==> config.mk <==
export PLATFORM = ihp-sg13g2
export DESIGN_NAME = phy_link_monitor
export DESIGN_NICKNAME = d
export VERILOG_FILES = /design/src/rtl/phy_mdio_pkg.sv /design/src/rtl/phy_link_monitor_mdc_gen.sv /design/src/rtl/phy_link_monitor.sv
export SDC_FILE = /design/constraint.sdc
export NUM_CORES = 1
export LEC_CHECK = 0
export BUFFER_PORTS_ARGS = -buffer_cell sg13g2_buf_2
export CORE_MARGIN = 18
export CORE_UTILIZATION = 35
export DETAILED_ROUTE_END_ITERATION = 7
export GPL_TIMING_DRIVEN = 0
export PLACE_DENSITY = 0.49
export SLEW_MARGIN = 20
export SYNTH_ARGS = -nofsm -noshare
export SYNTH_HDL_FRONTEND = slang
export SYNTH_SLANG_ARGS = --single-unit
==> constraint.sdc <==
create_clock -name clk -period 2.9 [get_ports clk]
set_input_delay 0.435 -clock clk [delete_from_list [all_inputs] [get_ports clk]]
set_output_delay 0.435 -clock clk [all_outputs]
set_load 0.01 [all_outputs]
==> src/rtl/phy_mdio_pkg.sv <==
// Shared definitions for the Clause-22 PHY link monitor: FSM states, MDIO frame fields, frame geometry.
// Latency: n/a (types and constants only).
// Backpressure: n/a.
package phy_mdio_pkg;

    typedef enum logic [2:0] {
        IDLE,
        SETTLE,
        PREAMBLE,
        CMD,
        TA,
        DATA,
        DONE,
        WAIT
    } state_t;

    localparam logic [1:0] MDIO_ST       = 2'b01;
    localparam logic [1:0] MDIO_OP_READ  = 2'b10;

    localparam logic [4:0] REG_BMSR      = 5'd1;
    localparam int         BMSR_LINK_BIT = 2;

    // Frame geometry in MDC periods: 32 preamble, 14 command, 2 turnaround, 16 data.
    localparam int FRAME_BITS = 64;
    localparam int PRE_BITS   = 32;
    localparam int TA_START   = 46;

endpackage

==> src/rtl/phy_link_monitor_mdc_gen.sv <==
// MDC divider: toggles mdc every MDC_DIV clk while enabled, with single-cycle rise/fall ticks.
// Latency: first rise MDC_DIV clk after en goes high; ticks are asserted in the clk before mdc changes.
// Backpressure: none; dropping en clears the divider and forces mdc low on the next clk.
//
// Ports: clk, rst (async, active-high), en (run divider), mdc (registered clock out),
//        rise/fall (high in the cycle whose closing edge raises/lowers mdc).
module mdc_gen #(
    parameter int MDC_DIV = 20
) (
    input  logic clk,
    input  logic rst,
    input  logic en,
    output logic mdc,
    output logic rise,
    output logic fall
);

    localparam int            CW       = $clog2(MDC_DIV);
    localparam logic [CW-1:0] DIV_LAST = CW'(MDC_DIV - 1);

    logic [CW-1:0] cnt_q;
    logic          mdc_q;
    logic          half_done;

    assign half_done = en && (cnt_q == DIV_LAST);
    assign rise      = half_done && !mdc_q;
    assign fall      = half_done && mdc_q;
    assign mdc       = mdc_q;

    always_ff @(posedge clk or posedge rst) begin
        if (rst) begin
            cnt_q <= '0;
            mdc_q <= 1'b0;
        end else if (!en) begin
            cnt_q <= '0;
            mdc_q <= 1'b0;
        end else if (half_done) begin
            cnt_q <= '0;
            mdc_q <= !mdc_q;
        end else begin
            cnt_q <= cnt_q + CW'(1);
        end
    end

endmodule

==> src/rtl/phy_link_monitor.sv <==
// PHY link monitor: after PHY reset release and a settle delay, polls BMSR over MDIO and reports link/status.
// Latency: first frame SETTLE_CYCLES+1 clk after phy_rst_n rises; status_valid 128*MDC_DIV+1 clk after frame start.
// Backpressure: none; phy_rst_n low aborts any frame on the next clk and suppresses status_valid.
//
// Ports: clk, rst (async, active-high), phy_rst_n (PHY held in reset when low), mdio_i (pad input),
//        mdc/mdio_o/mdio_oe (MDIO master pins), link_up/status (last BMSR read),
//        status_valid (one-cycle update pulse), busy (frame in progress).
module phy_link_monitor
    import phy_mdio_pkg::*;
#(
    parameter logic [4:0] PHY_ADDR      = 5'd1,
    parameter int         MDC_DIV       = 20,
    parameter int         SETTLE_CYCLES = 1000,
    parameter int         POLL_CYCLES   = 125000
) (
    input  logic        clk,
    input  logic        rst,
    input  logic        phy_rst_n,
    input  logic        mdio_i,
    output logic        mdc,
    output logic        mdio_o,
    output logic        mdio_oe,
    output logic        link_up,
    output logic [15:0] status,
    output logic        status_valid,
    output logic        busy
);

    localparam logic [13:0] CMD_WORD    = {MDIO_ST, MDIO_OP_READ, PHY_ADDR, REG_BMSR};
    localparam logic [23:0] SETTLE_LAST = 24'(SETTLE_CYCLES - 1);
    localparam logic [23:0] POLL_LAST   = 24'(POLL_CYCLES - 1);
    localparam logic [5:0]  PRE_LAST    = 6'(PRE_BITS - 1);
    localparam logic [5:0]  CMD_LAST    = 6'(TA_START - 1);
    localparam logic [5:0]  TA_LAST     = 6'(TA_START + 1);
    localparam logic [5:0]  BIT_LAST    = 6'(FRAME_BITS - 1);

    state_t      state_q, state_d;
    logic [5:0]  bit_q, bit_d;
    logic [23:0] cnt_q, cnt_d;
    logic [13:0] tx_q, tx_d;
    logic [15:0] rx_q, rx_d;
    logic        mdio_o_q, mdio_o_d;
    logic        mdio_oe_q, mdio_oe_d;
    logic        link_q, link_d;
    logic [15:0] status_q, status_d;
    logic        valid_q, valid_d;
    logic        busy_q, busy_d;

    logic        mdc_en;
    logic        mdc_rise;
    logic        mdc_fall;

    // Gating with phy_rst_n lets an abort clear mdc on the same edge the FSM drops to IDLE.
    assign mdc_en = busy_q && phy_rst_n;

    mdc_gen #(
        .MDC_DIV (MDC_DIV)
    ) u_mdc_gen (
        .clk  (clk),
        .rst  (rst),
        .en   (mdc_en),
        .mdc  (mdc),
        .rise (mdc_rise),
        .fall (mdc_fall)
    );

    always_comb begin
        state_d   = state_q;
        bit_d     = bit_q;
        cnt_d     = cnt_q;
        tx_d      = tx_q;
        rx_d      = rx_q;
        mdio_o_d  = mdio_o_q;
        mdio_oe_d = mdio_oe_q;
        link_d    = link_q;
        status_d  = status_q;
        valid_d   = 1'b0;

        if (!phy_rst_n) begin
            state_d   = IDLE;
            bit_d     = '0;
            cnt_d     = '0;
            mdio_o_d  = 1'b1;
            mdio_oe_d = 1'b0;
            link_d    = 1'b0;
            status_d  = '0;
        end else begin
            unique case (state_q)
                IDLE: begin
                    state_d = SETTLE;
                    cnt_d   = '0;
                end
                SETTLE, WAIT: begin
                    if (cnt_q == ((state_q == SETTLE) ? SETTLE_LAST : POLL_LAST)) begin
                        // Frame start: mdc is still low, so bit 0 of the preamble goes out now.
                        state_d   = PREAMBLE;
                        cnt_d     = '0;
                        bit_d     = '0;
                        tx_d      = CMD_WORD;
                        mdio_o_d  = 1'b1;
                        mdio_oe_d = 1'b1;
                    end else begin
                        cnt_d = cnt_q + 24'd1;
                    end
                end
                PREAMBLE: begin
                    if (mdc_fall) begin
                        bit_d = bit_q + 6'd1;
                        if (bit_q == PRE_LAST) begin
                            state_d  = CMD;
                            mdio_o_d = tx_q[13];
                            tx_d     = {tx_q[12:0], 1'b0};
                        end
                    end
                end
                CMD: begin
                    if (mdc_fall) begin
                        bit_d = bit_q + 6'd1;
                        if (bit_q == CMD_LAST) begin
                            // Release the line for turnaround; it stays released through DATA.
                            state_d   = TA;
                            mdio_o_d  = 1'b1;
                            mdio_oe_d = 1'b0;
                        end else begin
                            mdio_o_d = tx_q[13];
                            tx_d     = {tx_q[12:0], 1'b0};
                        end
                    end
                end
                TA: begin
                    if (mdc_fall) begin
                        bit_d = bit_q + 6'd1;
                        if (bit_q == TA_LAST) begin
                            state_d = DATA;
                        end
                    end
                end
                DATA: begin
                    if (mdc_rise) begin
                        rx_d = {rx_q[14:0], mdio_i};
                    end
                    if (mdc_fall) begin
                        if (bit_q == BIT_LAST) begin
                            state_d = DONE;
                        end else begin
                            bit_d = bit_q + 6'd1;
                        end
                    end
                end
                DONE: begin
                    state_d  = WAIT;
                    cnt_d    = '0;
                    bit_d    = '0;
                    status_d = rx_q;
                    link_d   = rx_q[BMSR_LINK_BIT];
                    valid_d  = 1'b1;
                end
            endcase
        end

        busy_d = (state_d == PREAMBLE) || (state_d == CMD) ||
                 (state_d == TA) || (state_d == DATA);
    end

    always_ff @(posedge clk or posedge rst) begin
        if (rst) begin
            state_q   <= IDLE;
            bit_q     <= '0;
            cnt_q     <= '0;
            tx_q      <= '0;
            rx_q      <= '0;
            mdio_o_q  <= 1'b1;
            mdio_oe_q <= 1'b0;
            link_q    <= 1'b0;
            status_q  <= '0;
            valid_q   <= 1'b0;
            busy_q    <= 1'b0;
        end else begin
            state_q   <= state_d;
            bit_q     <= bit_d;
            cnt_q     <= cnt_d;
            tx_q      <= tx_d;
            rx_q      <= rx_d;
            mdio_o_q  <= mdio_o_d;
            mdio_oe_q <= mdio_oe_d;
            link_q    <= link_d;
            status_q  <= status_d;
            valid_q   <= valid_d;
            busy_q    <= busy_d;
        end
    end

    assign mdio_o       = mdio_o_q;
    assign mdio_oe      = mdio_oe_q;
    assign link_up      = link_q;
    assign status       = status_q;
    assign status_valid = valid_q;
    assign busy         = busy_q;

endmodule

==> results of run 1 <==
==> stage by stage <==
step / std cells / hold WS [ns] / util [%] / TNS, ns / power (mW)
2_1_floorplan: 459 / 0.279 / - / 0 / 1.73
6_report: 539 / 0.311 / 40.8 / 0 / 2.95
3_3_place_gp: 483 / 0.289 / 36.4 / -0.316 / 1.75
4_1_cts: 539 / 0.303 / 40.8 / 0 / 2.98
5_1_grt: 539 / 0.316 / 40.8 / 0 / 3.03
3_5_place_dp: 515 / 0.304 / 37.4 / 0 / 1.75
==> cell families after synthesis <==
family	after synthesis	share of synthesized area, %
and+or+nand+nor	175	20.0
DFF	89	53.7
AOI/OAI and AO/OA	85	10.7
buffers and inverters	71	7.24
muxes	32	7.15
xor gates and xnor gates	7	1.25
==> cells in the mapped netlist <==
cell type	n	area [um2]
xnor2_1	5	72.6
nor3_1	17	154
nand2b_1	7	63.5
dfrbpq_1	89	4360
or4_1	1	14.5
nor4_2	1	21.8
and3_1	6	76.2
buf_2	10	90.7
a21oi_1	14	127
nor4_1	15	163
buf_4	5	72.6
or2_1	7	63.5
or3_1	3	38.1
buf_16	2	90.7
and2_1	23	209
mux2_1	32	581
nor2_1	16	116
nand2_2	3	32.7
a22oi_1	21	228
o21ai_1	33	299
buf_1	22	160
and4_1	1	14.5
nand4_1	12	131
nand3_1	23	209
nand3b_1	2	25.4
nor2b_1	9	81.6
a21o_1	17	216
nand2_1	29	210
xor2_1	2	29.0
inv_1	32	174
==> worst max path at each step <==
stage | slack [ns] | cells past startpoint | endpoint | start
after floorplan | 0.72 | 1 | bit_q[0] | rst
after global placement | -0.02 | 2 | tx_q[2] | rst
after detailed placement | 0.90 | 10 | tx_q[2] | phy_rst_n
after CTS | 0.96 | 11 | tx_q[2] | state_q[2]
after global routing | 0.79 | 11 | tx_q[2] | state_q[2]
final | 0.99 | 9 | tx_q[2] | cnt_q[22]
==> cell usage in the layout (no fill, tap or decap), types with 21 or more instances in the layout <==
| cell | instances |
|---|---|
| dfrbpq_1 | 89 |
| buf_1 | 54 |
| inv_1 | 39 |
| buf_2 | 34 |
| o21ai_1 | 33 |
| mux2_1 | 32 |
| nand2_1 | 29 |
| and2_1 | 23 |
| nand3_1 | 23 |
| a22oi_1 | 21 |
==> flip-flops by register name (all words and copies together), names as in the netlist <==
register	cells
cnt_q	24
rx_q	16
status	16
tx_q	14
bit_q	6
u_mdc_gen.cnt_q	5
state_q	3
busy	1
mdio_o	1
mdio_oe	1
status_valid	1
u_mdc_gen.mdc	1
==> worst max-delay path, stage by stage, from the launching register on <==
cell	delay (ns)
dfrbpq_1	0.21
or4_1	0.22
nor4_1	0.28
nand3_1	0.20
o21ai_1	0.17
nand4_1	0.14
buf_4	0.14
buf_16	0.08
buf_1	0.17
mux2_1	0.18
==> power groups by stage <==
stage          Combinational (mW)  Sequential (mW)  Clock [mW]
4_1_cts                    0.0672             1.67        1.24
3_3_place_gp               0.0583             1.69           0
2_1_floorplan              0.0426             1.69           0
6_report                   0.0656             1.67        1.22
3_5_place_dp               0.0665             1.68           0
5_1_grt                    0.0744             1.67        1.29
==> routing by layer <==
layer | wire [um] | vias up | part of all wire, % | track usage, %
Metal3 | 6420 | 41 | 46 | 8.89
Metal2 | 7310 | 1583 | 52 | 13.7
Metal4 | 203 | 0 | 1.5 | 0
Metal1 | - | 1816 | - | -
Metal5 | 0 | - | 0 | 0
==> cell type report <==
class / count / share of cell area [%]
repair buffers: 56 / 4.81
inverters: 32 / 1.86
clock buffers: 17 / 8.00
multi-input cells: 299 / 33.9
flip-flops and latches: 89 / 46.6
plain buffers: 39 / 4.42
clock inverters: 7 / 0.407
==> implementation parameters, run 1 <==
Parameter                              Value

Setup path
  Endpoint required time on the critical path    3.08 ns
  Crit Reg-Reg Startpoint    cnt_q[22]
  FF-to-FF path depth    9
  Slack of the worst reg-to-reg path    0.99 ns
  CP Max Fanout    8
  Critical Path Sink Type    flop
  CP Launch Type    flop
  Crit Reg-Reg Endpoint    tx_q[2]
  Type of the worst setup path    flop to flop
  Data arrival time of the worst path    2.09 ns

Pwr
  Maximum VDD drop    2710 uV
  Fraction of power spent switching nets    14.7%
  Static leakage    901 nW
  Psw    0.433 mW
  Part of the total power dissipated in the clock network    41.3%
  Sequential power share    56.5%
  Total power per unit cell area    315 nW/um2
  Pint    2.52 mW
  Combinational Power Share    2.2%

Global routing
  Global-route wire length before repair    22900 um
  Total track usage    5.52%
  Overall overflow remaining after global route    0
  Number of antenna violations at the first check in global routing    0
  Pin count of the biggest net entering global routing    17
  Number of global-route vias before repair    3593

STA
  Final hold viol count    0
  Final critical delay including setup and external delays    1.91 ns
  Unrepaired setup endpoints after global routing    false
  Post-route worst setup slack    0.986 ns
  Worst Skew    0.00435 ns
  Max-fanout violation count    1
  Worst rel slew slack    84.7%
  Total setup violations reported at the end of the flow    0
  Maximum clock frequency    522 MHz
  Slew Viols, Final    0
  Transition time of the tightest slew-check pin    0.382 ns
  Final Cycle Share    66.0%

Floorplan
  Y dimension of the die    188 um
  Total number of placement rows    40
  Number of primary I/O pins    26
  Area of the die    35500 um2
  Core Area    22900 um2
  Well-Tap Cells    0
  Initial Utilization    35.4%
  Die outline width    188 um

Drt
  Number of routed nets with antenna violations    0
  Via/cell ratio    6.38
  Average wire per standard cell    25.8 um
  Initial DRT Pass Iterations    4
  Drc violations    0
  Sum of routed wire length over all layers    13900 um
  Starting DRC count in detailed routing    171
  Routed via count    3440

CTS
  Post-cts repair resize count    0
  Root buffer cell    buf_8
  Clock slew at reported path FFs    0.03 ns
  Insertion delay of the later-clocked pin in the worst-skew pair    0.30 ns
  Deepest level of the CTS H-tree    4
  Total clock buffers created by CTS    17
  TritonCTS clock tree    built
  Number of buffers inserted for hold repair after clock tree synthesis    0
  Total setup buffers inserted after CTS    0
  Clock Tree Buf Depth    2
  Clock sink count    89

Job
  Number of violations of the max-capacitance limit    0

Placed design
  Total placed instance area    8570 um2
  Worst setup slack after placement    0.903 ns
  Detailed placer's ending HPWL    10300 um
  Count of buffers from port buffering    24
  Final weighted congestion in routability-driven placement    0.478

Yosys
  Post-synthesis cell type count    30
  Flops & latches, synth    89
  Number of instances in the synthesized netlist    459
  Per-instance average area after synthesis    17.7 um2
  Netlist area before placement    8120 um2
  Yosys warns    1
  Sequential element share of the synthesized area    53.7%
  Post-Syn Nets    463

Cells and area
  # diodes    0
  Storage element area    4360 um2
  Net count, final    538
  Multi-input gate area    3180 um2
  Filler Cells Inserted    1403
  Summed area of non-filler cells in the final layout    9360 um2
  Area growth syn-to-layout    15.2%
  Share of final-layout standard cells stronger than drive strength 1    11.5%

Min path
  Hold depth    2
  Critical hold path startpoint    rx_q[4]
  Hold worst-path end    status[4]
  Worst hold path type    flop to flop

Run status
  Violations in the final reports    fanout limit
  Outcome    finished, violations left
(Power assumes the default switching activity.)
==> run 2: changes to the inputs <==
--- a/config.mk
+++ b/config.mk
@@ -10,7 +10,7 @@
 export CORE_UTILIZATION = 35
 export DETAILED_ROUTE_END_ITERATION = 7
 export GPL_TIMING_DRIVEN = 0
-export PLACE_DENSITY = 0.49
+export PLACE_DENSITY = 0.51
 export SLEW_MARGIN = 20
 export SYNTH_ARGS = -nofsm -noshare
 export SYNTH_HDL_FRONTEND = slang
==> constraint.sdc (replaced) <==
create_clock -name clk -period 1.61 [get_ports clk]
set_input_delay 0.2415 -clock clk [delete_from_list [all_inputs] [get_ports clk]]
set_output_delay 0.2415 -clock clk [all_outputs]
set_load 0.01 [all_outputs]
==> implementation parameters, run 2 (same netlist as run 1, synthesis figures left out) <==
Parameter                              Value

Run status
  Outcome    finished, violations left (unchanged)
  Violations in the final reports    fanout limit (unchanged)

Floorplan
  Number of primary I/O pins    26 (unchanged)
  Total number of placement rows    40 (unchanged)
  Area of the die    35500 um2 (unchanged)
  Die outline width    188 um (unchanged)
  Core Area    22900 um2 (unchanged)
  Well-Tap Cells    0 (unchanged)
  Y dimension of the die    188 um (unchanged)
  Initial Utilization    35.4% (unchanged)

Cells and area
  Filler Cells Inserted    1370 (was 1403)
  Net count, final    560 (was 538)
  Flip-flop count of the largest register after layout    24 (unchanged)
  Share of final-layout standard cells stronger than drive strength 1    15.9% (was 11.5%)
  # diodes    0 (unchanged)
  Commonest non-fill, non-tap cell in the layout    dfrbpq_1 (unchanged)
  Most used cells in the layout excluding fill and tap cells    dfrbpq_1, buf_1, buf_2 (was dfrbpq_1, buf_1, inv_1)
  Area growth syn-to-layout    19.9% (was 15.2%)
  Summed area of non-filler cells in the final layout    9740 um2 (was 9360 um2)
  Most flops, register    cnt_q (unchanged)
  Final cell count without fillers    561 (was 539)

Drt
  Drc violations    0 (unchanged)
  Sum of routed wire length over all layers    14300 um (was 13900 um)
  Number of routed nets with antenna violations    0 (unchanged)
  Average wire per standard cell    25.4 um (was 25.8 um)
  Starting DRC count in detailed routing    241 (was 171)
  Initial DRT Pass Iterations    4 (unchanged)
  Routed via count    3517 (was 3440)
  Via/cell ratio    6.27 (was 6.38)

Job
  Number of violations of the max-capacitance limit    0 (unchanged)

STA
  Total setup violations reported at the end of the flow    0 (unchanged)
  Final hold viol count    0 (unchanged)
  Worst rel slew slack    87.8% (was 84.7%)
  Worst hold slack    0.142 ns (was 0.311 ns)
  Slew Viols, Final    0 (unchanged)
  Final Cycle Share    97.9% (was 66.0%)
  Final critical delay including setup and external delays    1.58 ns (was 1.91 ns)
  Unrepaired setup endpoints after global routing    true (was false)
  Maximum clock frequency    634 MHz (was 522 MHz)
  Transition time of the tightest slew-check pin    0.306 ns (was 0.382 ns)
  Worst Skew    0.00715 ns (was 0.00435 ns)
  Max-fanout violation count    1 (unchanged)

Setup path
  Crit path buf inv count    3 (unchanged)
  Slowest cell on the critical path    or4_1 (was nor4_1)
  Cell type group with the largest total delay on the critical path    simple AND/OR/NAND/NOR gates (unchanged)
  Crit Reg-Reg Startpoint    cnt_q[22] (unchanged)
  Data arrival time of the worst path    1.75 ns (was 2.09 ns)
  Critical Path Sink Type    flop (unchanged)
  Chain of cells forming the critical path    or4_1, nor4_2, nand3_1, o21ai_1, nand4_1, buf_4, buf_1, buf_8, mux2_1 (was or4_1, nor4_1, nand3_1, o21ai_1, nand4_1, buf_4, buf_16, buf_1, mux2_1)
  Crit Reg-Reg Endpoint    tx_q[10] (was tx_q[2])
  CP Max Fanout    5 (was 8)
  Type of the worst setup path    flop to flop (unchanged)
  Number of gates on the worst path with buffers counted    9 (unchanged)
  Endpoint required time on the critical path    1.79 ns (was 3.08 ns)
  CP Launch Type    flop (unchanged)
  Slack of the worst reg-to-reg path    0.03 ns (was 0.99 ns)
  FF-to-FF path depth    9 (unchanged)
  Maximum cell stage delay along the critical path    0.21 ns (was 0.28 ns)

Placed design
  Final weighted congestion in routability-driven placement    0.468 (was 0.478)
  Total placed instance area    8580 um2 (was 8570 um2)
  Number of cells after detailed placement    515 (unchanged)
  Detailed placer's ending HPWL    10200 um (was 10300 um)
  Count of buffers from port buffering    24 (unchanged)

Min path
  Critical hold path startpoint    mdio_i (was rx_q[4])
  Hold worst-path end    rx_q[0] (was status[4])
  Hold depth    2 (unchanged)
  Worst hold path type    primary input to flop (was flop to flop)

CTS
  Deepest level of the CTS H-tree    4 (unchanged)
  Number of buffers inserted for hold repair after clock tree synthesis    0 (unchanged)
  Root buffer cell    buf_8 (unchanged)
  Insertion delay of the later-clocked pin in the worst-skew pair    0.30 ns (about the same)
  Clock slew at reported path FFs    0.03 ns (about the same)
  Clock sink count    89 (unchanged)
  Clock Tree Buf Depth    2 (unchanged)
  TritonCTS clock tree    built (unchanged)
  Total clock buffers created by CTS    17 (unchanged)

Pwr
  Static leakage    884 nW (was 901 nW)
  Final Power    5.33 mW (was 2.95 mW)
  Maximum VDD drop    5350 uV (was 2710 uV)
  Total power per unit cell area    547 nW/um2 (was 315 nW/um2)

Global routing
  Number of global-route vias before repair    3655 (was 3593)
  Pin count of the biggest net entering global routing    17 (unchanged)
  Overall overflow remaining after global route    0 (unchanged)
  Number of antenna violations at the first check in global routing    0 (unchanged)
  Total track usage    5.59% (was 5.52%)
  Global-route wire length before repair    23300 um (was 22900 um)
run 2: changes by cell type in the layout (fill, tap and decap cells not counted), moves of 3 or more:
| cell | before | now |
|---|---|---|
| dfrbpq_1 | 89 | 85 |
| nor4_2 | 1 | 7 |
| buf_2 | 34 | 39 |
| buf_1 | 54 | 63 |
| nor4_1 | 15 | 9 |
| buf_8 | 1 | 5 |
| dfrbpq_2 | 0 | 4 |
| buf_4 | 5 | 8 |
run 2: how the worst max path moves through the flow:
stage | endpoint | start | slack (ns)
after floorplan | tx_q[1] | cnt_q[22] | 0.25
after global placement | tx_q[1] | cnt_q[22] | -0.09
after detailed placement | tx_q[7] | state_q[2] | -0.28
after CTS | state_q[1] | cnt_q[23] | 0.009
after global routing | tx_q[2] | cnt_q[23] | -0.10
final | tx_q[10] | cnt_q[22] | 0.03
run 2: metrics by stage:
step,util (%),TNS (ns),worst slack [ns]
finish,42.5,0,0.0336
global route,42.5,-1.29,-0.101
CTS,41.9,0,0.00871
detailed placement,37.4,-5.29,-0.282
global placement,36.4,-1.98,-0.0874
floorplan,-,0,0.248
run 2: area by class of cell:
cell class	instances	area [um2]	share of cell area, %
flip-flops and latches	89	4370	44.8
multi-input cells	299	3250	33.4
repair buffers	79	755	7.75
clock buffers	17	749	7.69
plain buffers	38	403	4.13
inverters	32	176	1.81
clock inverters	7	38.1	0.391
run 2: what timing repair did:
action / in CTS / in global routing
pin swaps: 7 / 7
setup buffers: 23 / 8
endpoints found under the setup margin: 42 / 34
gates resized for setup: 19 / 21
endpoints found under the hold margin: 0 / 0
gates cloned: 0 / 0
run 2: metal layers:
metal   global-route usage [%]  routed length [um]  vias up
Metal2                    14.0                7610     1593
Metal5                       0                  13        -
Metal4                   0.113                 314        2
Metal3                    8.83                6310       60
Metal1                       -                   -     1862
run 2: power by group:
group / switching (mW) / internal (mW)
Clock: 0.701 / 1.50
Combinational: 0.0821 / 0.0452
Sequential: 0.00476 / 3.00
==> run 3: changes to the inputs <==
--- a/config.mk
+++ b/config.mk
@@ -11,6 +11,7 @@
 export DETAILED_ROUTE_END_ITERATION = 7
 export GPL_TIMING_DRIVEN = 0
 export PLACE_DENSITY = 0.51
+export SETUP_SLACK_MARGIN = 0.4
 export SLEW_MARGIN = 20
 export SYNTH_ARGS = -nofsm -noshare
 export SYNTH_HDL_FRONTEND = slang
==> implementation parameters, run 3 (same netlist as run 1, synthesis figures left out) <==
Parameter                              Value

Run status
  Outcome    finished, violations left (unchanged)
  Violations in the final reports    fanout limit, setup timing (was fanout limit)

CTS
  Insertion delay of the later-clocked pin in the worst-skew pair    0.31 ns (was 0.30 ns)
  Number of buffers inserted for hold repair after clock tree synthesis    0 (unchanged)
  Root buffer cell    buf_8 (unchanged)
  TritonCTS clock tree    built (unchanged)
  Clock Tree Buf Depth    2 (unchanged)
  Clock slew at reported path FFs    0.03 ns (about the same)
  Total clock buffers created by CTS    17 (unchanged)
  Deepest level of the CTS H-tree    4 (unchanged)
  Clock sink count    89 (unchanged)

Placed design
  Final weighted congestion in routability-driven placement    0.472 (was 0.468)
  Count of buffers from port buffering    24 (unchanged)
  Worst setup slack after placement    -0.289 ns (was -0.282 ns)
  Detailed placer's ending HPWL    10200 um (about the same)
  Total placed instance area    8640 um2 (was 8580 um2)
  Number of cells after detailed placement    515 (unchanged)

Pwr
  Sequential power share    55.5% (was 56.4%)
  Part of the total power dissipated in the clock network    40.6% (was 41.3%)
  Psw    0.805 mW (was 0.787 mW)
  Total power per unit cell area    478 nW/um2 (was 547 nW/um2)
  Maximum VDD drop    6960 uV (was 5350 uV)
  Final Power    5.42 mW (was 5.33 mW)
  Combinational Power Share    3.9% (was 2.4%)
  Pint    4.61 mW (was 4.54 mW)
  Static leakage    827 nW (was 884 nW)
  Fraction of power spent switching nets    14.9% (was 14.8%)

Drt
  Initial DRT Pass Iterations    4 (unchanged)
  Routed via count    3895 (was 3517)
  Drc violations    0 (unchanged)
  Highest metal used    Metal4 (was Metal5)
  Routed length on Metal2    8640 um (was 7610 um)
  Number of routed nets with antenna violations    0 (unchanged)
  Average wire per standard cell    25.6 um (was 25.4 um)
  Starting DRC count in detailed routing    248 (was 241)
  Sum of routed wire length over all layers    16200 um (was 14300 um)
  Length of routed Metal4 wiring    779 um (was 314 um)
  Detailed-routed wire length on Metal3    6830 um (was 6310 um)
  Via/cell ratio    6.13 (was 6.27)

Setup path
  Critical Path Sink Type    flop (unchanged)
  Type of the worst setup path    flop to flop (unchanged)
  Slowest cell on the critical path    dfrbpq_1 (was or4_1)
  CP Max Fanout    6 (was 5)
  Data arrival time of the worst path    1.87 ns (was 1.75 ns)
  Most used cell along the critical path    buf_1
  Chain of cells forming the critical path    nand3_1, nor2b_2, nand3_1, buf_1, buf_1, buf_1, buf_1, buf_1, buf_1, buf_1, buf_1, buf_1, buf_2, nor2_2, o21ai_1, inv_1 (was or4_1, nor4_2, nand3_1, o21ai_1, nand4_1, buf_4, buf_1, buf_8, mux2_1)
  CP Launch Type    flop (unchanged)
  Endpoint required time on the critical path    1.81 ns (was 1.79 ns)
  Maximum cell stage delay along the critical path    0.24 ns (was 0.21 ns)

Floorplan
  Area of the die    35500 um2 (unchanged)
  Initial Utilization    35.4% (unchanged)
  Total number of placement rows    40 (unchanged)
  Die outline width    188 um (unchanged)
  Y dimension of the die    188 um (unchanged)
  Number of primary I/O pins    26 (unchanged)
  Well-Tap Cells    0 (unchanged)
  Core Area    22900 um2 (unchanged)

STA
  Setup TNS    -0.0626 ns (was 0 ns)
  Worst rel slew slack    87.1% (was 87.8%)
  Slew Viols, Final    0 (unchanged)
  Post-route worst setup slack    -0.0626 ns (was 0.0336 ns)
  Unrepaired setup endpoints after global routing    true (unchanged)
  Maximum clock frequency    598 MHz (was 634 MHz)
  Max-fanout violation count    1 (unchanged)
  Final Cycle Share    104% (was 97.9%)
  Final critical delay including setup and external delays    1.67 ns (was 1.58 ns)
  Total setup violations reported at the end of the flow    1 (was 0)
  Final hold viol count    0 (unchanged)
  Transition time of the tightest slew-check pin    0.324 ns (was 0.306 ns)
  Worst Skew    0.0267 ns (was 0.00715 ns)

Global routing
  Number of antenna violations at the first check in global routing    0 (unchanged)
  Total track usage    6.01% (was 5.59%)
  Pin count of the biggest net entering global routing    17 (unchanged)
  Number of global-route vias before repair    3882 (was 3655)
  Overall overflow remaining after global route    0 (unchanged)
  Global-route wire length before repair    24800 um (was 23300 um)

Cells and area
  Net count, final    634 (was 560)
  Most flops, register    cnt_q (unchanged)
  Most used cells in the layout excluding fill and tap cells    buf_1, dfrbpq_1, buf_2 (was dfrbpq_1, buf_1, buf_2)
  Commonest non-fill, non-tap cell in the layout    buf_1 (was dfrbpq_1)
  Summed area of non-filler cells in the final layout    11300 um2 (was 9740 um2)
  # diodes    0 (unchanged)
  Flip-flop count of the largest register after layout    24 (unchanged)
  Final cell count without fillers    635 (was 561)
  Area growth syn-to-layout    39.5% (was 19.9%)
  Share of final-layout standard cells stronger than drive strength 1    25.5% (was 15.9%)

Min path
  Worst hold path type    primary input to flop (unchanged)

Job
  Number of violations of the max-capacitance limit    0 (unchanged)
run 3: cell count changes in the layout (fill, tap and decap cells not counted), sizes merged:
| cell | change |
|---|---|
| buf | +74 |
run 3: routing by layer:
metal / GRT usage [%] / vias to the layer above
Metal5: 0 / -
Metal2: 15.7 / 1779
Metal1: - / 2004
Metal3: 9.02 / 112
Metal4: 0.138 / 0
run 3: power by group through the flow:
stage / Combinational, mW / Clock (mW) / Sequential (mW)
3_3_place_gp: 0.107 / 0 / 3.03
5_1_grt: 0.231 / 2.34 / 3.00
2_1_floorplan: 0.0788 / 0 / 3.03
3_5_place_dp: 0.122 / 0 / 3.03
6_report: 0.214 / 2.20 / 3.00
4_1_cts: 0.169 / 2.24 / 3.00
run 3: metrics by stage:
step,util (%),hold slack [ns]
after CTS,46.2,0.119
after floorplan,-,0.279
after global placement,36.7,0.293
after global routing,49.4,0.125
final,49.4,0.140
after detailed placement,37.7,0.297
run 3: path summary, 6_finish.rpt:
kind	startpoint	end	slack, ns	cells past startpoint
min	mdio_i	rx_q[0]	0.14	2
max reg2reg	cnt_q[1]	state_q[1]	-0.06	16
min in group asynchronous	rst	status[3]	0.29	3
max	cnt_q[1]	state_q[1]	-0.06	16
min reg2reg	cnt_q[2]	cnt_q[2]	0.31	1
max in group asynchronous	rst	rx_q[11]	0.74	5
run 3: area by class of cell:
class                           count  area [um2]
Buffer                             39         735
Clock buffer                       17         749
Clock inverter                      7        38.1
Fill cell                        1243       11600
Inverter                           32         180
Multi-Input combinational cell    299        3410
Sequential cell                    89        4370
Timing Repair Buffer              152        1850
run 3: timing repair:
item | CTS | global route
setup endpoints to repair | 77 | 84
pin swaps | 43 | 24
gates resized for setup | 99 | 56
setup buffers | 69 | 27
run 3: critical path, delay by kind of cell, from the launching register on:
kind | cells | cell delay [ns]
buffers and inverters | 11 | 0.76
AND/OR/NAND/NOR | 4 | 0.52
flip-flops | 1 | 0.24
AO/OA/AOI/OAI | 1 | 0.06
